Note: the PDK is modified. The flow below ran on IHP SG13G2 with a modified .lib file, in which the cells' delays, pin capacitances and power were randomly rescaled. The results are therefore not those of the original IHP SG13G2. The other PDK files (.lef, .gds, wire RC) are unchanged.

## config.mk

```make
export PLATFORM = ihp-sg13g2
export DESIGN_NAME = fir_mac_sequencer_flat
export DESIGN_NICKNAME = d
export VERILOG_FILES = /design/src/rtl/fir_pkg.sv /design/src/rtl/fir_mac_sequencer_if.sv /design/src/rtl/fir_sample_ring.sv /design/src/rtl/fir_mac_sequencer.sv /design/src/flat_wrapper.sv
export SDC_FILE = /design/constraint.sdc
export NUM_CORES = 1
export LEC_CHECK = 0
export ABC_AREA = 1
export BUFFER_PORTS_ARGS = -buffer_cell sg13g2_buf_4
export CAP_MARGIN = 20
export CORE_ASPECT_RATIO = 1.1
export CORE_MARGIN = 17
export CORE_UTILIZATION = 30
export DETAILED_ROUTE_END_ITERATION = 10
export HOLD_SLACK_MARGIN = 0.05
export LIB_FILES = /design/modified/sg13g2_stdcell_typ_1p20V_25C.lib
export PLACE_DENSITY = 0.54
export SYNTH_ARGS = -nofsm -noshare
export SYNTH_HDL_FRONTEND = slang
export SYNTH_SLANG_ARGS = --single-unit
```

## constraint.sdc

```tcl
create_clock -name clk -period 1.6 [get_ports clk]
set_input_delay 0.32 -clock clk [delete_from_list [all_inputs] [get_ports clk]]
set_output_delay 0.32 -clock clk [all_outputs]
set_load 0.01 [all_outputs]
```

## src/rtl/fir_pkg.sv

```systemverilog
// Shared defaults, width helper and state encoding for the FIR MAC sequencer.
package fir_pkg;

    localparam int unsigned NTAPS_DEF = 8;
    localparam int unsigned DW_DEF    = 4;
    localparam int unsigned CW_DEF    = 4;

    // Accumulator wide enough that a full sum of NTAPS products cannot overflow.
    function automatic int unsigned acc_width(input int unsigned ntaps,
                                              input int unsigned dw,
                                              input int unsigned cw);
        return dw + cw + $clog2(ntaps);
    endfunction

    localparam int unsigned ACCW_DEF = acc_width(NTAPS_DEF, DW_DEF, CW_DEF);

    typedef enum logic [1:0] {
        IDLE = 2'd0,
        MAC  = 2'd1,
        DONE = 2'd2
    } state_t;

endpackage

```

## src/rtl/fir_mac_sequencer_if.sv

```systemverilog
// Sample-in, result-out and coefficient-write signals of the FIR MAC sequencer.
interface fir_mac_sequencer_if
    import fir_pkg::*;
#(
    parameter int unsigned NTAPS = NTAPS_DEF,
    parameter int unsigned DW    = DW_DEF,
    parameter int unsigned CW    = CW_DEF
);
    localparam int unsigned AW   = $clog2(NTAPS);
    localparam int unsigned ACCW = acc_width(NTAPS, DW, CW);

    logic                   in_valid;
    logic                   in_ready;
    logic signed [DW-1:0]   in_data;
    logic                   out_valid;
    logic                   out_ready;
    logic signed [ACCW-1:0] out_data;
    logic                   coef_we;
    logic [AW-1:0]          coef_addr;
    logic signed [CW-1:0]   coef_data;

    modport master (
        output in_valid, in_data, out_ready, coef_we, coef_addr, coef_data,
        input  in_ready, out_valid, out_data
    );

    modport slave (
        input  in_valid, in_data, out_ready, coef_we, coef_addr, coef_data,
        output in_ready, out_valid, out_data
    );

endinterface

```

## src/rtl/fir_sample_ring.sv

```systemverilog
// NTAPS-deep circular sample history with a write pointer and a random read port.
module fir_sample_ring
    import fir_pkg::*;
#(
    parameter int unsigned NTAPS = NTAPS_DEF,
    parameter int unsigned DW    = DW_DEF
) (
    input  logic                       clk,
    input  logic                       reset,
    input  logic                       we,
    input  logic signed [DW-1:0]       wdata,
    input  logic                       adv,
    output logic [$clog2(NTAPS)-1:0]   wptr,
    input  logic [$clog2(NTAPS)-1:0]   rd_idx,
    output logic signed [DW-1:0]       rd_data
);
    localparam int unsigned AW = $clog2(NTAPS);

    logic signed [DW-1:0] mem [NTAPS];

    // Clearing the entries on reset makes pre-reset history read as zero.
    always_ff @(posedge clk) begin
        if (!reset) begin
            for (int i = 0; i < int'(NTAPS); i++) begin
                mem[i] <= '0;
            end
            wptr <= '0;
        end else begin
            if (we) begin
                mem[wptr] <= wdata;
            end
            if (adv) begin
                wptr <= wptr + AW'(1);
            end
        end
    end

    assign rd_data = mem[rd_idx];

endmodule

```

## src/rtl/fir_mac_sequencer.sv

```systemverilog
// Time-multiplexed FIR: one external multiply per cycle, NTAPS cycles per output sample.
module fir_mac_sequencer
    import fir_pkg::*;
#(
    parameter int unsigned NTAPS = NTAPS_DEF,
    parameter int unsigned DW    = DW_DEF,
    parameter int unsigned CW    = CW_DEF
) (
    input  logic                    clk,
    input  logic                    reset,
    fir_mac_sequencer_if.slave      bus,
    output logic signed [CW-1:0]    mul_tap,
    output logic signed [DW-1:0]    mul_data,
    input  logic signed [DW+CW-1:0] mul_prod,
    output logic                    busy
);
    localparam int unsigned AW   = $clog2(NTAPS);
    localparam int unsigned ACCW = acc_width(NTAPS, DW, CW);
    localparam logic [AW-1:0] KLAST = AW'(NTAPS - 1);

    state_t                 state, state_nxt;
    logic [AW-1:0]          k, k_nxt;
    logic signed [ACCW-1:0] acc, acc_nxt;
    logic signed [ACCW-1:0] out_data_q, out_data_nxt;
    logic signed [ACCW-1:0] prod_ext;
    logic                   in_ready_q, out_valid_q, busy_q;
    logic                   accept, ring_adv;
    logic [AW-1:0]          wptr, rd_idx;
    logic signed [DW-1:0]   rd_data;
    logic signed [CW-1:0]   coef [NTAPS];
    logic                   pend_we;
    logic [AW-1:0]          pend_addr;
    logic signed [CW-1:0]   pend_data;

    assign accept   = (state == IDLE) && bus.in_valid;
    assign rd_idx   = wptr - k;
    assign prod_ext = ACCW'(mul_prod);

    fir_sample_ring #(
        .NTAPS (NTAPS),
        .DW    (DW)
    ) u_ring (
        .clk     (clk),
        .reset   (reset),
        .we      (accept),
        .wdata   (bus.in_data),
        .adv     (ring_adv),
        .wptr    (wptr),
        .rd_idx  (rd_idx),
        .rd_data (rd_data)
    );

    // Next-state, datapath and multiplier operand decode.
    always_comb begin
        state_nxt    = state;
        k_nxt        = k;
        acc_nxt      = acc;
        out_data_nxt = out_data_q;
        ring_adv     = 1'b0;
        mul_tap      = '0;
        mul_data     = '0;
        unique case (state)
            IDLE: begin
                if (bus.in_valid) begin
                    state_nxt = MAC;
                    k_nxt     = '0;
                    acc_nxt   = '0;
                end
            end
            MAC: begin
                mul_tap  = coef[k];
                mul_data = rd_data;
                acc_nxt  = acc + prod_ext;
                k_nxt    = k + AW'(1);
                if (k == KLAST) begin
                    state_nxt    = DONE;
                    out_data_nxt = acc + prod_ext;
                    ring_adv     = 1'b1;
                end
            end
            DONE: begin
                if (bus.out_ready) begin
                    state_nxt = IDLE;
                end
            end
            default: begin
                state_nxt = IDLE;
            end
        endcase
    end

    always_ff @(posedge clk) begin
        if (!reset) begin
            state       <= IDLE;
            k           <= '0;
            acc         <= '0;
            out_data_q  <= '0;
            in_ready_q  <= 1'b1;
            out_valid_q <= 1'b0;
            busy_q      <= 1'b0;
        end else begin
            state       <= state_nxt;
            k           <= k_nxt;
            acc         <= acc_nxt;
            out_data_q  <= out_data_nxt;
            in_ready_q  <= (state_nxt == IDLE);
            out_valid_q <= (state_nxt == DONE);
            busy_q      <= (state_nxt != IDLE);
        end
    end

    // A write that coincides with sample acceptance is parked until that result is consumed,
    // so the sample in flight still sees the old coefficient set.
    always_ff @(posedge clk) begin
        if (!reset) begin
            for (int i = 0; i < int'(NTAPS); i++) begin
                coef[i] <= '0;
            end
            pend_we   <= 1'b0;
            pend_addr <= '0;
            pend_data <= '0;
        end else if ((state == IDLE) && bus.coef_we) begin
            if (bus.in_valid) begin
                pend_we   <= 1'b1;
                pend_addr <= bus.coef_addr;
                pend_data <= bus.coef_data;
            end else begin
                coef[bus.coef_addr] <= bus.coef_data;
            end
        end else if ((state == DONE) && bus.out_ready && pend_we) begin
            coef[pend_addr] <= pend_data;
            pend_we         <= 1'b0;
        end
    end

    assign bus.in_ready  = in_ready_q;
    assign bus.out_valid = out_valid_q;
    assign bus.out_data  = out_data_q;
    assign busy          = busy_q;

endmodule

```

## src/flat_wrapper.sv

```systemverilog
// flat-port wrapper written by rule: the top's interface ports become plain ports
module fir_mac_sequencer_flat import fir_pkg::*;
#(
    parameter int unsigned NTAPS = NTAPS_DEF,
    parameter int unsigned DW    = DW_DEF,
    parameter int unsigned CW    = CW_DEF
)
  (clk, reset, mul_tap, mul_data, mul_prod, busy, bus_in_valid, bus_in_data, bus_out_ready, bus_coef_we, bus_coef_addr, bus_coef_data, bus_in_ready, bus_out_valid, bus_out_data);
  fir_mac_sequencer_if #(.NTAPS(NTAPS), .DW(DW), .CW(CW)) bus_i ();
  input  logic clk;
  input  logic reset;
  output logic signed [CW-1:0] mul_tap;
  output logic signed [DW-1:0] mul_data;
  input  logic signed [DW+CW-1:0] mul_prod;
  output logic busy;
  input wire logic [$bits(bus_i.in_valid)-1:0] bus_in_valid;
  input wire logic [$bits(bus_i.in_data)-1:0] bus_in_data;
  input wire logic [$bits(bus_i.out_ready)-1:0] bus_out_ready;
  input wire logic [$bits(bus_i.coef_we)-1:0] bus_coef_we;
  input wire logic [$bits(bus_i.coef_addr)-1:0] bus_coef_addr;
  input wire logic [$bits(bus_i.coef_data)-1:0] bus_coef_data;
  output wire logic [$bits(bus_i.in_ready)-1:0] bus_in_ready;
  output wire logic [$bits(bus_i.out_valid)-1:0] bus_out_valid;
  output wire logic [$bits(bus_i.out_data)-1:0] bus_out_data;
  assign bus_i.in_valid = bus_in_valid;
  assign bus_i.in_data = bus_in_data;
  assign bus_i.out_ready = bus_out_ready;
  assign bus_i.coef_we = bus_coef_we;
  assign bus_i.coef_addr = bus_coef_addr;
  assign bus_i.coef_data = bus_coef_data;
  assign bus_in_ready = bus_i.in_ready;
  assign bus_out_valid = bus_i.out_valid;
  assign bus_out_data = bus_i.out_data;
  fir_mac_sequencer #(.NTAPS(NTAPS), .DW(DW), .CW(CW)) u_core (.clk(clk), .reset(reset), .bus(bus_i), .mul_tap(mul_tap), .mul_data(mul_data), .mul_prod(mul_prod), .busy(busy));
endmodule
```

## ihp-sg13g2_excerpts/config.mk

```make
# Some lines of ihp-sg13g2/config.mk
# A value set with ?= is a default, which the design's own settings replace.
export DONT_USE_CELLS += \
sg13g2_lgcp_1 \
sg13g2_sighold \
sg13g2_slgcp_1 \
sg13g2_dfrbp_2
export CORE_MARGIN ?= 17.5
export PLACE_DENSITY ?= 0.65
export MIN_ROUTING_LAYER    ?= Metal2
export MAX_ROUTING_LAYER    ?= Metal5
```

## ihp-sg13g2_excerpts/tech.lef

```lef
# Some lines of ihp-sg13g2/lef/sg13g2_tech.lef
LAYER Metal1
  TYPE ROUTING ;
  DIRECTION HORIZONTAL ;
  PITCH 0.42 ;
  WIDTH 0.16 ;
END Metal1
LAYER Metal2
  TYPE ROUTING ;
  DIRECTION VERTICAL ;
  PITCH 0.48 ;
  WIDTH 0.20 ;
END Metal2
LAYER Metal3
  TYPE ROUTING ;
  DIRECTION HORIZONTAL ;
  PITCH 0.42 ;
  WIDTH 0.20 ;
END Metal3
LAYER Metal4
  TYPE ROUTING ;
  DIRECTION VERTICAL ;
  PITCH 0.48 ;
  WIDTH 0.20 ;
END Metal4
LAYER Metal5
  TYPE ROUTING ;
  DIRECTION HORIZONTAL ;
  PITCH 0.42 ;
  WIDTH 0.20 ;
END Metal5
# Some lines of ihp-sg13g2/lef/sg13g2_stdcell.lef
SITE CoreSite
  CLASS CORE ;
  SIZE 0.48 BY 3.78 ;
END CoreSite
```

## ihp-sg13g2_excerpts/setRC.tcl

```tcl
# Some lines of ihp-sg13g2/setRC.tcl
# kohm/um and pF/um, for estimates until the routed wires are extracted.
set_layer_rc -layer Metal2 -resistance 2.53519E-03 -capacitance 1.69121E-04
set_layer_rc -layer Metal3 -resistance 1.54329E-03 -capacitance 1.82832E-04
set_layer_rc -layer Metal4 -resistance 6.31424E-04 -capacitance 1.66454E-04
set_layer_rc -layer Metal5 -resistance 6.84051E-04 -capacitance 8.57431E-05
set_wire_rc -signal -resistance 2.07259E-03 -capacitance 1.73072E-04
set_wire_rc -clock -resistance 2.48603E-03 -capacitance 1.44812E-04
```

## ihp-sg13g2_excerpts/modified/cells.lib

```liberty
/* modified .lib: these are not the original PDK's values */
/* An excerpt, not the whole library; the values are the modified ones that the flow read. Cells:
   for some kinds of gate, the type with the most total area after synthesis of run 1. Some cells of
   the worst setup path after synthesis of run 1 are included. Some of that path's arcs have their
   delay table, with only the index points near the path's slews and loads. Where several tables fit
   an arc's edges, the slowest sets its delay; tables that set no delay on this path are left out.
   The other tables are samples, cut to their first index points. Everything else is left out. */
/* /design/modified/sg13g2_stdcell_typ_1p20V_25C.lib (modified) */
library (sg13g2_stdcell_typ_1p20V_25C) {
  delay_model : table_lookup;
  capacitive_load_unit (1,pf);
  leakage_power_unit : "1pW";
  time_unit : "1ns";
  voltage_unit : "1V";
  nom_voltage : 1.2;
  power_lut_template (POWER_7x7ds1) {
    variable_1 : input_transition_time;
    variable_2 : total_output_net_capacitance;
  }
  lu_table_template (TIMING_DELAY_7x7ds1) {
    variable_1 : input_net_transition;
    variable_2 : total_output_net_capacitance;
  }
  power_lut_template (passive_POWER_7x1ds1) {
    variable_1 : input_transition_time;
  }
  cell (sg13g2_a21oi_1) {
    area : 9.072;
    pin (Y) {
      direction : "output";
      function : "!((A1*A2)+B1)";
      timing () {
        related_pin : "A1";
        timing_sense : negative_unate;
        timing_type : combinational;
        cell_fall (TIMING_DELAY_7x7ds1) {
          index_1 ("0.0186, 0.0966");
          index_2 ("0.001, 0.0234");
          values ( \
            "0.0434359, 0.147705", \
            "0.0754959, 0.193916" \
          );
        }
      }
    }
    pin (A1) {
      direction : "input";
      capacitance : 0.00220016;
      rise_capacitance : 0.00217972;
      fall_capacitance : 0.0022206;
    }
    pin (A2) {
      direction : "input";
      capacitance : 0.00222613;
      rise_capacitance : 0.00225995;
      fall_capacitance : 0.00219231;
    }
    pin (B1) {
      direction : "input";
      capacitance : 0.00210115;
      rise_capacitance : 0.00215262;
      fall_capacitance : 0.00204969;
    }
  }
  cell (sg13g2_a22oi_1) {
    area : 10.8486;
    cell_leakage_power : 244.402;
    pin (Y) {
      direction : "output";
      function : "!((A1*A2)+(B1*B2))";
      internal_power () {
        related_pin : "B2";
        rise_power (POWER_7x7ds1) {
          index_1 ("0.0186, 0.0966");
          index_2 ("0.001, 0.0234");
          values ( \
            "0.00225358, 0.00246638", \
            "0.00202296, 0.00226946" \
          );
        }
      }
    }
    pin (A1) {
      direction : "input";
      capacitance : 0.00226564;
      rise_capacitance : 0.00224882;
      fall_capacitance : 0.00228245;
    }
    pin (A2) {
      direction : "input";
      capacitance : 0.00225985;
      rise_capacitance : 0.00229735;
      fall_capacitance : 0.00222236;
    }
    pin (B1) {
      direction : "input";
      capacitance : 0.00221765;
      rise_capacitance : 0.00231779;
      fall_capacitance : 0.00211751;
    }
    pin (B2) {
      direction : "input";
      capacitance : 0.00220123;
      rise_capacitance : 0.00224752;
      fall_capacitance : 0.00215496;
    }
  }
  cell (sg13g2_and2_1) {
    area : 9.072;
    cell_leakage_power : 192.654;
    pin (X) {
      direction : "output";
      function : "(A*B)";
      timing () {
        related_pin : "A";
        timing_sense : positive_unate;
        timing_type : combinational;
        cell_rise (TIMING_DELAY_7x7ds1) {
          index_1 ("0.0186, 0.0966, 0.174");
          index_2 ("0.001, 0.0234");
          values ( \
            "0.0510491, 0.104013", \
            "0.0758351, 0.129549", \
            "0.0921005, 0.14645" \
          );
        }
      }
    }
    pin (A) {
      direction : "input";
      capacitance : 0.00205947;
      rise_capacitance : 0.00206094;
      fall_capacitance : 0.002058;
    }
    pin (B) {
      direction : "input";
      capacitance : 0.00205426;
      rise_capacitance : 0.0020975;
      fall_capacitance : 0.00201102;
    }
  }
  cell (sg13g2_buf_1) {
    area : 7.2576;
    cell_leakage_power : 140.103;
    pin (X) {
      direction : "output";
      function : "A";
    }
    pin (A) {
      direction : "input";
      capacitance : 0.00190125;
      rise_capacitance : 0.00192589;
      fall_capacitance : 0.0018766;
    }
  }
  cell (sg13g2_buf_2) {
    area : 9.072;
    pin (X) {
      direction : "output";
      function : "A";
      timing () {
        related_pin : "A";
        timing_sense : positive_unate;
        timing_type : combinational;
        cell_fall (TIMING_DELAY_7x7ds1) {
          index_1 ("0.0186, 0.0966");
          index_2 ("0.001, 0.0468");
          values ( \
            "0.0579953, 0.11644", \
            "0.0924623, 0.152142" \
          );
        }
      }
    }
    pin (A) {
      direction : "input";
      capacitance : 0.00220018;
      rise_capacitance : 0.00223692;
      fall_capacitance : 0.00216344;
    }
  }
  cell (sg13g2_dfrbpq_1) {
    area : 48.9888;
    cell_leakage_power : 525.831;
    pin (Q) {
      direction : "output";
      function : "IQ";
      timing () {
        related_pin : "CLK";
        timing_sense : non_unate;
        timing_type : rising_edge;
        cell_rise (TIMING_DELAY_7x7ds1) {
          index_1 ("0.0186, 0.0966, 0.174");
          index_2 ("0.001, 0.0234, 0.039");
          values ( \
            "0.134428, 0.190538, 0.22779", \
            "0.166739, 0.223344, 0.260695", \
            "0.188815, 0.245315, 0.282657" \
          );
        }
      }
    }
    pin (CLK) {
      direction : "input";
      capacitance : 0.00254811;
      rise_capacitance : 0.0027318;
      fall_capacitance : 0.00233379;
      internal_power () {
        rise_power (passive_POWER_7x1ds1) {
          index_1 ("0.0186, 0.0966, 0.174");
          values ( \
            "0.00629668, 0.00607648, 0.00609153" \
          );
        }
      }
    }
    pin (D) {
      direction : "input";
      capacitance : 0.00130605;
      rise_capacitance : 0.00129677;
      fall_capacitance : 0.00131534;
    }
    pin (RESET_B) {
      direction : "input";
      capacitance : 0.00467973;
      rise_capacitance : 0.00468886;
      fall_capacitance : 0.00467211;
    }
    ff (IQ,IQN) {
      clear : "RESET_B'";
      clocked_on : "CLK";
      next_state : "D";
    }
  }
  cell (sg13g2_inv_1) {
    area : 5.4432;
    cell_leakage_power : 92.6147;
    pin (Y) {
      direction : "output";
      function : "!(A)";
    }
    pin (A) {
      direction : "input";
      capacitance : 0.00215059;
      rise_capacitance : 0.0021894;
      fall_capacitance : 0.00211178;
    }
  }
  cell (sg13g2_inv_2) {
    area : 7.2576;
    pin (Y) {
      direction : "output";
      function : "!(A)";
      timing () {
        related_pin : "A";
        timing_sense : negative_unate;
        timing_type : combinational;
        cell_rise (TIMING_DELAY_7x7ds1) {
          index_1 ("0.0186, 0.0966");
          index_2 ("0.001, 0.0468, 0.078");
          values ( \
            "0.0150207, 0.0708138, 0.107141", \
            "0.0282773, 0.106441, 0.144225" \
          );
        }
      }
    }
    pin (A) {
      direction : "input";
      capacitance : 0.00425616;
      rise_capacitance : 0.0043323;
      fall_capacitance : 0.00418001;
    }
  }
  cell (sg13g2_mux2_1) {
    area : 18.144;
    cell_leakage_power : 206.925;
    pin (X) {
      direction : "output";
      function : "(!S*A0)+(S*A1)";
      timing () {
        related_pin : "A0";
        timing_sense : positive_unate;
        timing_type : combinational;
        cell_rise (TIMING_DELAY_7x7ds1) {
          index_1 ("0.0186, 0.0966");
          index_2 ("0.001, 0.0234, 0.039");
          values ( \
            "0.0707639, 0.134018, 0.173778", \
            "0.102573, 0.166126, 0.205972" \
          );
        }
      }
    }
    pin (A0) {
      direction : "input";
      capacitance : 0.00230786;
      rise_capacitance : 0.0023431;
      fall_capacitance : 0.00227261;
    }
    pin (A1) {
      direction : "input";
      capacitance : 0.00239423;
      rise_capacitance : 0.00242933;
      fall_capacitance : 0.00235913;
    }
    pin (S) {
      direction : "input";
      capacitance : 0.00419176;
      rise_capacitance : 0.00423017;
      fall_capacitance : 0.00415334;
    }
  }
  cell (sg13g2_nand2_1) {
    area : 7.2576;
    cell_leakage_power : 100.745;
    pin (Y) {
      direction : "output";
      function : "!(A*B)";
      timing () {
        related_pin : "A";
        timing_sense : negative_unate;
        timing_type : combinational;
        cell_rise (TIMING_DELAY_7x7ds1) {
          index_1 ("0.0186, 0.0966, 0.174");
          index_2 ("0.001, 0.0234, 0.039");
          values ( \
            "0.0299878, 0.114656, 0.171727", \
            "0.0576914, 0.170957, 0.230064", \
            "0.0715167, 0.215567, 0.281733" \
          );
        }
      }
    }
    pin (A) {
      direction : "input";
      capacitance : 0.00199129;
      rise_capacitance : 0.00202007;
      fall_capacitance : 0.00196251;
    }
    pin (B) {
      direction : "input";
      capacitance : 0.0020549;
      rise_capacitance : 0.00213626;
      fall_capacitance : 0.00197354;
    }
  }
  cell (sg13g2_nor2_1) {
    area : 7.2576;
    cell_leakage_power : 99.5082;
    pin (Y) {
      direction : "output";
      function : "!(A+B)";
      internal_power () {
        related_pin : "B";
        rise_power (POWER_7x7ds1) {
          index_1 ("0.0186, 0.0966");
          index_2 ("0.001, 0.0234");
          values ( \
            "0.00186792, 0.00221729", \
            "0.00179816, 0.00200548" \
          );
        }
      }
    }
    pin (A) {
      direction : "input";
      capacitance : 0.00273661;
      rise_capacitance : 0.00271096;
      fall_capacitance : 0.00276226;
    }
    pin (B) {
      direction : "input";
      capacitance : 0.00262715;
      rise_capacitance : 0.00269349;
      fall_capacitance : 0.00256081;
    }
  }
  cell (sg13g2_nor3_1) {
    area : 9.072;
    pin (Y) {
      direction : "output";
      function : "!(A+B+C)";
      timing () {
        related_pin : "C";
        timing_sense : negative_unate;
        timing_type : combinational;
        cell_rise (TIMING_DELAY_7x7ds1) {
          index_1 ("0.0186, 0.0966");
          index_2 ("0.001, 0.0234, 0.039");
          values ( \
            "0.0533209, 0.248226, 0.380741", \
            "0.0775302, 0.27676, 0.409796" \
          );
        }
      }
    }
    pin (A) {
      direction : "input";
      capacitance : 0.00270988;
      rise_capacitance : 0.00267312;
      fall_capacitance : 0.00274664;
    }
    pin (B) {
      direction : "input";
      capacitance : 0.00272003;
      rise_capacitance : 0.00271139;
      fall_capacitance : 0.00272869;
    }
    pin (C) {
      direction : "input";
      capacitance : 0.00260888;
      rise_capacitance : 0.00267856;
      fall_capacitance : 0.00253921;
    }
  }
  cell (sg13g2_o21ai_1) {
    area : 9.072;
    cell_leakage_power : 224.153;
    pin (Y) {
      direction : "output";
      function : "!((A1+A2)*B1)";
      timing () {
        related_pin : "A1";
        timing_sense : negative_unate;
        timing_type : combinational;
        cell_rise (TIMING_DELAY_7x7ds1) {
          index_1 ("0.0186, 0.0966, 0.174");
          index_2 ("0.001, 0.0234, 0.039");
          values ( \
            "0.0808782, 0.270589, 0.400491", \
            "0.115371, 0.309799, 0.440043", \
            "0.1378, 0.343356, 0.474077" \
          );
        }
      }
    }
    pin (A1) {
      direction : "input";
      capacitance : 0.00279839;
      rise_capacitance : 0.00287527;
      fall_capacitance : 0.0027215;
    }
    pin (A2) {
      direction : "input";
      capacitance : 0.0027727;
      rise_capacitance : 0.00292786;
      fall_capacitance : 0.00261754;
    }
    pin (B1) {
      direction : "input";
      capacitance : 0.00266399;
      rise_capacitance : 0.00273868;
      fall_capacitance : 0.0025893;
    }
  }
  cell (sg13g2_tiehi) {
    area : 7.2576;
    cell_leakage_power : 76.0666;
    pin (L_HI) {
      direction : "output";
      function : "1";
    }
  }
  cell (sg13g2_xnor2_1) {
    area : 14.5152;
    cell_leakage_power : 212.296;
    pin (Y) {
      direction : "output";
      function : "!(A^B)";
      timing () {
        related_pin : "A";
        timing_sense : positive_unate;
        timing_type : combinational;
        when : "B";
        cell_rise (TIMING_DELAY_7x7ds1) {
          index_1 ("0.0186, 0.0966");
          index_2 ("0.001, 0.0234");
          values ( \
            "0.0605276, 0.116949", \
            "0.0862453, 0.143485" \
          );
        }
      }
    }
    pin (A) {
      direction : "input";
      capacitance : 0.00410391;
      rise_capacitance : 0.00412814;
      fall_capacitance : 0.00407968;
    }
    pin (B) {
      direction : "input";
      capacitance : 0.00371447;
      rise_capacitance : 0.00373002;
      fall_capacitance : 0.00369892;
    }
  }
}
```

The following results are with the modified .lib, not the original.
Yosys cells after proc, flatten, opt, wreduce, memory -nomap -nowiden
Memories as Yosys holds them, arrays and structs flattened. A register that Yosys moved wholly into a read port is not among the register bits.
Index checks and enable logic that the tools add are counted.
Widths: inputs -> output; s select.
- bits in registers: 41
- bits in writable memories: 64
- output and inout bits: 22
- logic and storage cells: 77
- memories kept: 2
- $add $sub $neg: 4
- equality and inequality tests: 6
- mux-type cells: 38
- reduce and logical (&&, ||, !) cells: 16
- memories (memory ; words ; bits a word ; rd ports ; clocked after Yosys merged registers in ; write ports ; line ; source):
    u_core.coef ; 8 ; 4 ; 1 ; 1 ; 8 ; fir_mac_sequencer.sv:30 ; logic signed [CW-1:0] coef [NTAPS];
    u_core.u_ring.mem ; 8 ; 4 ; 1 ; 0 ; 8 ; fir_sample_ring.sv:19 ; logic signed [DW-1:0] mem [NTAPS];
- operators by type and width (operator ; number):
    $pmux 11 s2 ; 1
    $mux 1 ; 20
    $mux 4 ; 5
    $mux 3 ; 6
    $reduce_or 4->1 ; 3
    $add 11x8->11 ; 1
    $mux 11 ; 1
    $reduce_and 2->1 ; 4
    $add 3x1->3 const B ; 2
    $mux 2 ; 3
    $pmux 2 s3 ; 1
    $pmux 3 s2 ; 1
    $reduce_bool 2->1 ; 3
    $eq 2x2->1 const B ; 2
    $logic_and 1x1->1 ; 4
    $logic_not 2->1 ; 2
    $ne 2x2->1 const B ; 2
    $eq 3x3->1 const B ; 1
    $sub 3x3->3 ; 1
    $eq 2x1->1 const B ; 1

Depth between registers and ports, before layout
Gate-level depths: netlist of run 1.
- word-level depth: 9
- gate-level depth with buffers: 18
- depth with buffers taken out: 18

Modules after synthesis
Synthesis of run 1 repeated with hierarchy kept, for this count alone.
- cells, all modules: 748
- area, all modules: 10676.1 µm²
- by module, submodules not included (module ; times used ; cells an instance ; area each (µm²) ; sequential area each (µm²)):
    fir_mac_sequencer ; 1 ; 445 ; 6833.2 ; 3527.2
    fir_sample_ring ; 1 ; 303 ; 3842.9 ; 1714.6

Worst setup path before layout of run 1
No wires, ideal clock.
- path type: reg-to-output
- from: register u_core.u_ring.wptr[1]
- to: output port mul_data[0]
- arrival: 0.993 ns
- data required time: 1.280 ns
- slack: 0.287 ns
- cell stages (with the launch flop): 12
- path buffers: 3
- cells stage by stage: dfrbpq_1 buf_4 xnor2_1 a21oi_1 xor2_1 buf_2 inv_2 buf_4 nor2_1 nor3_1 nor3_1 nor3_1
- cells in the longest elaborated chain, start to end: 3
- ends and longest elaborated chain (item ; line ; source):
    from (decl) ; fir_sample_ring.sv:13 ; output logic [$clog2(NTAPS)-1:0] wptr,
    from (signal assigned) ; fir_sample_ring.sv:33 ; wptr <= wptr + AW'(1);
    $sub 3x3->3 ; fir_mac_sequencer.sv:36 ; assign rd_idx = wptr - k;
    $mem_v2 8x4 ; -- ;
    $mux 4 ; fir_mac_sequencer.sv:62 ; unique case (state)
    to (decl) ; flat_wrapper.sv:13 ; output logic signed [DW-1:0] mul_data;
Every way passes these cells.

Final worst setup path of run 1
- from: register u_core.k[0]
- to: output port mul_data[2]
- cells in the longest elaborated chain, start to end: 3
- ends and longest elaborated chain (item ; line ; source):
    from (decl) ; fir_mac_sequencer.sv:22 ; logic [AW-1:0] k, k_nxt;
    from (signal assigned) ; fir_mac_sequencer.sv:103 ; k <= k_nxt;
    $sub 3x3->3 ; fir_mac_sequencer.sv:36 ;
    $mem_v2 8x4 ; -- ;
    $mux 4 ; fir_mac_sequencer.sv:62 ;
Every way passes these cells.

Cells and area after synthesis of run 1, for the excerpt's cell types
- instances and area (cell type ; number ; area (µm²)):
    dfrbpq_1 ; 107 ; 5241.8
    nor2_1 ; 145 ; 1052.4
    nor3_1 ; 82 ; 743.9
    a22oi_1 ; 58 ; 629.2
    inv_1 ; 100 ; 544.3
    nand2_1 ; 29 ; 210.5
    o21ai_1 ; 20 ; 181.4
    buf_1 ; 23 ; 166.9
    xnor2_1 ; 11 ; 159.7
    a21oi_1 ; 15 ; 136.1
    and2_1 ; 12 ; 108.9
    mux2_1 ; 4 ; 72.6
    buf_2 ; 5 ; 45.4
    inv_2 ; 5 ; 36.3
    tiehi ; 1 ; 7.3
    other types (14) ; 67 ; 919.9
    total ; 684 ; 10256.4

Slew, load and delay along the worst setup path after synthesis of run 1
No wires, ideal clock.
- path type: reg-to-output
- clock arrival at the launching flip-flop: 0.0000 ns
- arcs (cell type ; pins ; edge in and out ; input transition (ns) ; output load (pF) ; cell delay (ns) ; arrival at the output (ns)):
    dfrbpq_1 ; CLK to Q ; rise to rise ; 0.0000 ; 0.0032 ; 0.1323 ; 0.1323
    buf_4 ; A to X ; rise to rise ; 0.0222 ; 0.0235 ; 0.0866 ; 0.2190
    xnor2_1 ; A to Y ; rise to rise ; 0.0386 ; 0.0059 ; 0.0795 ; 0.2985
    a21oi_1 ; A1 to Y ; rise to fall ; 0.0686 ; 0.0037 ; 0.0776 ; 0.3761
    xor2_1 ; B to X ; fall to fall ; 0.0556 ; 0.0022 ; 0.0822 ; 0.4582
    buf_2 ; A to X ; fall to fall ; 0.0354 ; 0.0217 ; 0.0920 ; 0.5502
    inv_2 ; A to Y ; fall to rise ; 0.0438 ; 0.0194 ; 0.0446 ; 0.5948
    buf_4 ; A to X ; rise to rise ; 0.0422 ; 0.0269 ; 0.0996 ; 0.6944
    nor2_1 ; B to Y ; rise to fall ; 0.0423 ; 0.0025 ; 0.0315 ; 0.7259
    nor3_1 ; C to Y ; fall to rise ; 0.0203 ; 0.0027 ; 0.0685 ; 0.7943
    nor3_1 ; C to Y ; rise to fall ; 0.0738 ; 0.0027 ; 0.0442 ; 0.8386
    nor3_1 ; B to Y ; fall to rise ; 0.0418 ; 0.0100 ; 0.1544 ; 0.9929
- arrival: 0.9929 ns
- data required time: 1.2800 ns
- slack: 0.2871 ns

The following results are with the modified .lib, not the original.
==> results of run 1 <==
[worst min-delay path: stages]
cell,delay [ns]
buf_4,0.06
nor2_1,0.05
nor3_1,0.03
[synthesized netlist by cell type]
library cell / count
a21oi_1: 15
a21oi_2: 3
a221oi_1: 2
a22oi_1: 58
and2_1: 12
buf_1: 23
buf_2: 5
buf_4: 5
buf_8: 7
dfrbpq_1: 107
inv_1: 100
inv_2: 5
mux2_1: 4
nand2_1: 29
nand2_2: 1
nand2b_1: 1
nand3_1: 3
nor2_1: 145
nor2_2: 14
nor2b_1: 4
nor2b_2: 12
nor3_1: 82
nor3_2: 2
nor4_1: 2
nor4_2: 1
o21ai_1: 20
tiehi: 1
xnor2_1: 11
xor2_1: 10
[final timing paths]
kind	start	end	slack, ns	depth (start not counted)
min	bus_coef_data[1]	u_core.pend_data[1]$_SDFFE_PN0P_	0.23	3
min reg2reg	u_core.bus.out_data[0]$_SDFFE_PN0P_	u_core.bus.out_data[0]$_SDFFE_PN0P_	0.26	2
max	u_core.k[0]$_SDFFE_PN0P_	mul_data[2]	-0.03	11
max reg2reg	u_core.bus.out_valid$_SDFF_PN0_	u_core.coef[4][2]$_SDFFCE_PN0P_	0.29	12
[flip-flops by register name (all words and copies together), names as in the netlist, 3 cells and up, named ones only]
signal and cells:
u_core.k 3, u_core.pend_data 4, u_core.coef 32, u_core.acc 11
u_core.u_ring.mem 32, u_core.u_ring.wptr 3, u_core.bus.out_data 11, u_core.pend_addr 3
[per-layer routing]
metal   routed length [µm]  up-vias  GRT usage [%]
Metal2               10400     1995           13.9
Metal4                 331        0              0
Metal3                7840       57           8.09
Metal1                   -     2537              -
Metal5                   0        -              0
[final cells by class]
class / count / area, µm²
clock buffers: 22 / 795
fillers: 2146 / 20500
inverters: 105 / 584
multi-input cells: 431 / 4220
flip-flops and latches: 107 / 5240
tie cells: 107 / 777
repair buffers: 92 / 1050
[cell usage in the layout (no fill, tap or decap)]
cell	netlist	final
nor2_1	145	137
tiehi	1	107
dfrbpq_1	107	106
inv_1	100	98
a22oi_1	58	58
nor3_1	82	54
buf_4	5	45
buf_1	23	40
nor3_2	2	30
nand2_1	29	29
nor2_2	14	22
o21ai_1	20	20
buf_16	0	16
a21oi_1	15	14
nor2b_2	12	12
and2_1	12	12
xnor2_1	11	11
xor2_1	10	10
buf_2	5	9
inv_2	5	7
a21oi_2	3	4
nor2b_1	4	4
mux2_1	4	4
buf_8	7	4
nand3_1	3	3
nor4_1	2	2
a221oi_1	2	2
nand2_2	1	1
nor4_2	1	1
nand2b_1	1	1
dfrbpq_2	0	1
[timing repair]
action                     in CTS  in global routing
setup endpoints to repair       4                  6
setup buffers                   4                  2
gates resized for setup        38                 12
pin swaps                      21                  8
[cells by family (layout without fill, tap and decap cells)]
logic type / count (synthesis) / count (layout) / share of synthesized area, %
AOI/OAI and AO/OA: 98 / 98 / 9.94
xor gates and xnor gates: 21 / 21 / 2.97
buffers and inverters: 145 / 219 / 10.0
DFF: 107 / 107 / 51.1
muxes: 4 / 4 / 0.708
other: 1 / 107 / 0.0708
and+or+nand+nor: 308 / 308 / 25.2
[power groups by stage]
stage	Combinational (W)	Sequential, W	Clock (W)
4_1_cts	0.000505	0.00214	0.00232
5_1_grt	0.000584	0.00215	0.00241
3_3_place_gp	0.000443	0.00216	0
3_5_place_dp	0.000444	0.00216	0
2_1_floorplan	0.000294	0.00215	0
6_report	0.000521	0.00214	0.00226
[per-stage QoR]
step | setup WS (ns) | instance area (µm²) | total power [W]
after floorplan | 0.287 | 11000 | 0.00244
after global placement | 0.0443 | 11500 | 0.00260
after detailed placement | 0.0368 | 11500 | 0.00260
after CTS | -0.0353 | 12600 | 0.00497
after global routing | -0.152 | 12700 | 0.00514
final | -0.0288 | 12700 | 0.00492
==> results.sh, run 1 <==
export IMPL_status="finished with violations"
export IMPL_violations="fanout limit, setup timing"
export IMPL_layout_nets=885
export IMPL_syn_mean_instance_area_um2=15.0
export IMPL_syn_area_mm2=0.0103
export IMPL_clock_latency_ns=0.26
export IMPL_areaGrowthSynthToFinish_pct=23.5
export IMPL_max_slew_margin_rel_pct=88.5
export IMPL_track_usage_pct=5.31
export IMPL_crit_fanout=4
export IMPL_cts_root_buf="buf_8"
export IMPL_cp_num_buf_inv=4
export IMPL_combPwrFrac_pct=10.6
export IMPL_die_area_mm2=0.0479
export IMPL_rsz0062_at_grt="true"
export IMPL_yosysTopAreaCellShare_pct=51.1
export IMPL_dp_cells=836
export IMPL_drtAntennaViolNets=0
export IMPL_startpoint_type="flip-flop"
export IMPL_crit_top_cell="nor3_2"
export IMPL_die_w_um=210
export IMPL_worst_path_max_delay_cell="xor2_1"
export IMPL_hold_path_class="input port to flip-flop"
export IMPL_hpwl_um=14100
export IMPL_arrival_ns=1.31
export IMPL_grt_overflow=0
export IMPL_core_area_mm2=0.0332
export IMPL_ys_warn_count=1
export IMPL_swShare_pct=21.3
export IMPL_antennaDiodeCount=0
export IMPL_slew_violations=0
export IMPL_gp_congestion=0.476
export IMPL_die_height_um=228
export IMPL_viasPerCell=5.31
export IMPL_whs_ns=0.230
export IMPL_wl_per_cell_um=21.5
export IMPL_fmax_mhz=614
export IMPL_synth_cell_types=29
export IMPL_start_util_pct=30.9
export IMPL_seq_power_share_pct=43.5
export IMPL_required_ns=1.28
export IMPL_setup_viol=4
export IMPL_grt_pass1_vias=4552
export IMPL_clock_power_share_pct=45.9
export IMPL_portBuffers=45
export IMPL_post_route_period_util_pct=102
export IMPL_grt_first_pass_wirelength_um=29000
export IMPL_path_class="flip-flop to primary output"
export IMPL_hold_viol_final=0
export IMPL_p_leak_nw=1730
export IMPL_ir_drop_v=0.00454
export IMPL_crit_family="simple AND/OR/NAND/NOR gates"
export IMPL_drc=0
export IMPL_clkTransAtPathRegs_ns=0.03
export IMPL_fin_ws_ns=-0.0288
export IMPL_drt_first_iter_violations=225
export IMPL_crit_path_end_kind="primary output"
export IMPL_cts_sinks=107
export IMPL_fin_cells=864
export IMPL_ys_seq_area_share_pct=51.1
export IMPL_first_pass_iters=4
export IMPL_cts_hold_buf=0
export IMPL_cts_path_max_buffers=2
export IMPL_maxCapViolCount=0
export IMPL_critPathMaxStageDelay_ns=0.16
export IMPL_worst_pin_slew_ns=0.288
export IMPL_io_pins=46
export IMPL_synth_area_leaders="dfrbpq_1 51%, nor2_1 10%, nor3_1 7.3%"
export IMPL_totalWireLength_um=18500
export IMPL_p_sw_w=0.00105
export IMPL_setup_tns_ns=-0.0756
export IMPL_synth_top_area_cell="dfrbpq_1"
export IMPL_intPower_w=0.00387
export IMPL_num_rows=50
export IMPL_grt_max_degree=17
export IMPL_synth_cells=684
export IMPL_antenna_found_initial=0
export IMPL_vias=4589
export IMPL_powerDensity_mw_per_mm2=388
export IMPL_htree_num_levels=4
export IMPL_drv_fanout=1
export IMPL_path_cells="inv_2, nor2_2, inv_2, a21oi_2, xor2_1, buf_2, nor2_1, nor3_2, nor3_2, nor3_2, buf_4"
export IMPL_tap_cells=0
export IMPL_finalClockSkew_ns=0.00623
export IMPL_cts_tree="built"
export IMPL_period_minus_slack_ns=1.63
export IMPL_cts_buffers=17
export IMPL_fin_util_pct=38.1
export IMPL_layout_drive_gt1_share_pct=17.6
export IMPL_ys_seq_elements=107
Power figures use the tool's default switching activity.
==> run 2, diff against run 1 <==
CORE_ASPECT_RATIO = default   (was 1.1)
CORE_UTILIZATION = 40   (was 30)
PLACE_DENSITY = 0.66   (was 0.54)
The following results are with the modified .lib, not the original.
==> run 2 against run 1 <==
Net effect:
- the flow still finishes with violations (fanout limit, setup timing)
- register-to-register slack about the same
- non-clock buffer count increased by 2
- clock-buffer cell count unchanged
- worst hold slack improved by 0.0012 ns
- maximum frequency increased by 1.2%
- die area decreased by 21%
- flip-flop and latch count unchanged
- final area increased by 0.27%
- largest cell class unchanged
==> results.sh, run 2 (synthesized netlist as in run 1, its figures left out) <==
export IMPL_status="finished with violations"
export IMPL_violations="fanout limit, setup timing"
export IMPL_cts_path_max_buffers=2
export IMPL_largestRegisters="u_core.coef x32, u_core.u_ring.mem x32"
export IMPL_wl_per_cell_um=20.8
export IMPL_fin_area_mm2=0.0127
export IMPL_portBuffers=45
export IMPL_fmax_mhz=621
export IMPL_core_area_mm2=0.0248
export IMPL_grt_first_pass_wirelength_um=28600
export IMPL_powerDensity_mw_per_mm2=387
export IMPL_setup_viol=3
export IMPL_slew_violations=0
export IMPL_combPwrFrac_pct=10.8
export IMPL_dp_cells=832
export IMPL_hold_viol_final=0
export IMPL_areaGrowthSynthToFinish_pct=23.8
export IMPL_antennaDiodeCount=0
export IMPL_antenna_found_initial=0
export IMPL_num_rows=41
export IMPL_fill_cells=1437
export IMPL_grt_pass1_vias=4689
export IMPL_drc=0
export IMPL_multi_input_area_mm2=0.00423
export IMPL_setup_tns_ns=-0.0262
export IMPL_drt_first_iter_violations=253
export IMPL_track_usage_pct=6.69
export IMPL_startpoint="u_core.k[0]$_SDFFE_PN0P_"
export IMPL_seq_power_share_pct=43.6
export IMPL_die_w_um=194
export IMPL_maxCapViolCount=0
export IMPL_drv_fanout=1
export IMPL_cts_hold_buf=0
export IMPL_hold_path_class="input port to flip-flop"
export IMPL_clock_latency_ns=0.26
export IMPL_gp_congestion=0.481
export IMPL_post_route_period_util_pct=101
export IMPL_postPlaceCellArea_mm2=0.0115
export IMPL_p_leak_nw=1060
export IMPL_vias=4620
export IMPL_final_cell_mix="131 x nor2_1, 107 x tiehi, 106 x dfrbpq_1, 98 x inv_1, 58 x a22oi_1"
export IMPL_clock_power_share_pct=45.7
export IMPL_viasPerCell=5.33
export IMPL_clkTransAtPathRegs_ns=0.03
export IMPL_fin_util_pct=51.3
export IMPL_pre_cts_slack_ns=0.0831
export IMPL_layout_drive_gt1_share_pct=18.2
export IMPL_totalWireLength_um=18000
export IMPL_grt_overflow=0
export IMPL_p_sw_w=0.00103
export IMPL_crit_fanout=4
export IMPL_max_slew_margin_rel_pct=89.0
export IMPL_die_area_mm2=0.0377
export IMPL_start_util_pct=41.4
export IMPL_startpoint_type="flip-flop"
export IMPL_arrival_ns=1.29
export IMPL_drtAntennaViolNets=0
export IMPL_cts_root_buf="buf_8"
export IMPL_cts_tree="built"
export IMPL_required_ns=1.28
export IMPL_ir_drop_v=0.0266
export IMPL_finalClockSkew_ns=0.00382
export IMPL_rsz0062_at_grt="true"
export IMPL_cts_buffers=17
export IMPL_die_height_um=194
export IMPL_htree_num_levels=4
export IMPL_swShare_pct=21.0
export IMPL_period_minus_slack_ns=1.61
export IMPL_first_pass_iters=4
export IMPL_fin_cells=866
export IMPL_ff_latch_area_mm2=0.00524
export IMPL_path_class="flip-flop to primary output"
export IMPL_grt_max_degree=17
export IMPL_layout_nets=887
export IMPL_worst_pin_slew_ns=0.275
export IMPL_worst_r2r_startpoint="u_core.bus.out_valid$_SDFF_PN0_"
export IMPL_cts_sinks=107
export IMPL_fin_ws_ns=-0.00943
export IMPL_mostFrequentLayoutCell="nor2_1"
export IMPL_tap_cells=0
export IMPL_intPower_w=0.00388
export IMPL_worstHoldStart="bus_coef_data[1]"
export IMPL_io_pins=46
export IMPL_crit_path_end_kind="primary output"
export IMPL_hpwl_um=13500
-- run 2: cell count changes in the layout (fill, tap and decap cells not counted) --
cell | previous run | this run
nor3_1 | 54 | 55
nor2_1 | 137 | 131
buf_2 | 9 | 10
inv_2 | 7 | 6
nor3_2 | 30 | 29
inv_4 | 0 | 1
buf_1 | 40 | 41
nor2_2 | 22 | 28
-- run 2: final timing paths --
path	to	slack (ns)	depth (start not counted)
max	mul_data[2]	-0.009	13
min	u_core.pend_data[1]$_SDFFE_PN0P_	0.23	3
max reg2reg	u_core.u_ring.mem[5][0]$_SDFFCE_PN0P_	0.29	6
min reg2reg	u_core.u_ring.mem[0][1]$_SDFFCE_PN0P_	0.27	2
-- run 2: area by class of cell --
cell class | instances | share of cell area (%)
tie | 107 | 6.11
sequential | 107 | 41.3
timing repair buffer | 94 | 8.40
clock buffer | 22 | 6.26
multi-input combinational | 431 | 33.3
inverter | 105 | 4.63
-- run 2: what timing repair did --
item,CTS,global route
resized for setup,36,24
setup endpoints to repair,4,5
setup buffers,10,3
pin swaps,24,15
-- run 2: per-stage QoR --
step / hold slack (ns) / total power (W)
after floorplan: 0.245 / 0.00244
after global placement: 0.241 / 0.00258
after detailed placement: 0.246 / 0.00259
after CTS: 0.208 / 0.00493
after global routing: 0.211 / 0.00512
final: 0.231 / 0.00491
-- run 2: critical path, cell delays in order, from the launching register on --
cell,delay [ns]
dfrbpq_1,0.16
inv_2,0.03
nor2_2,0.06
inv_2,0.03
a21oi_2,0.07
xor2_1,0.12
buf_2,0.12
inv_4,0.03
buf_8,0.07
nor2_2,0.06
nor3_2,0.05
nor3_2,0.10
nor3_2,0.05
buf_4,0.08
-- run 2: power by group through the flow --
stage	Clock, W	Sequential [W]	Combinational (W)
after CTS	0.00230	0.00214	0.000490
after global routing	0.00239	0.00214	0.000589
final	0.00224	0.00214	0.000528
after floorplan	0	0.00215	0.000294
after global placement	0	0.00216	0.000425
after detailed placement	0	0.00216	0.000429
-- run 2: metal layers --
| metal | track usage (%) | vias up | wire, µm | share of wire, % |
|---|---|---|---|---|
| Metal1 | - | 2544 | - | - |
| Metal2 | 17.0 | 2017 | 9970 | 55 |
| Metal3 | 10.4 | 59 | 7710 | 43 |
| Metal4 | 0.0591 | 0 | 324 | 1.8 |
| Metal5 | 0 | - | 0 | 0 |
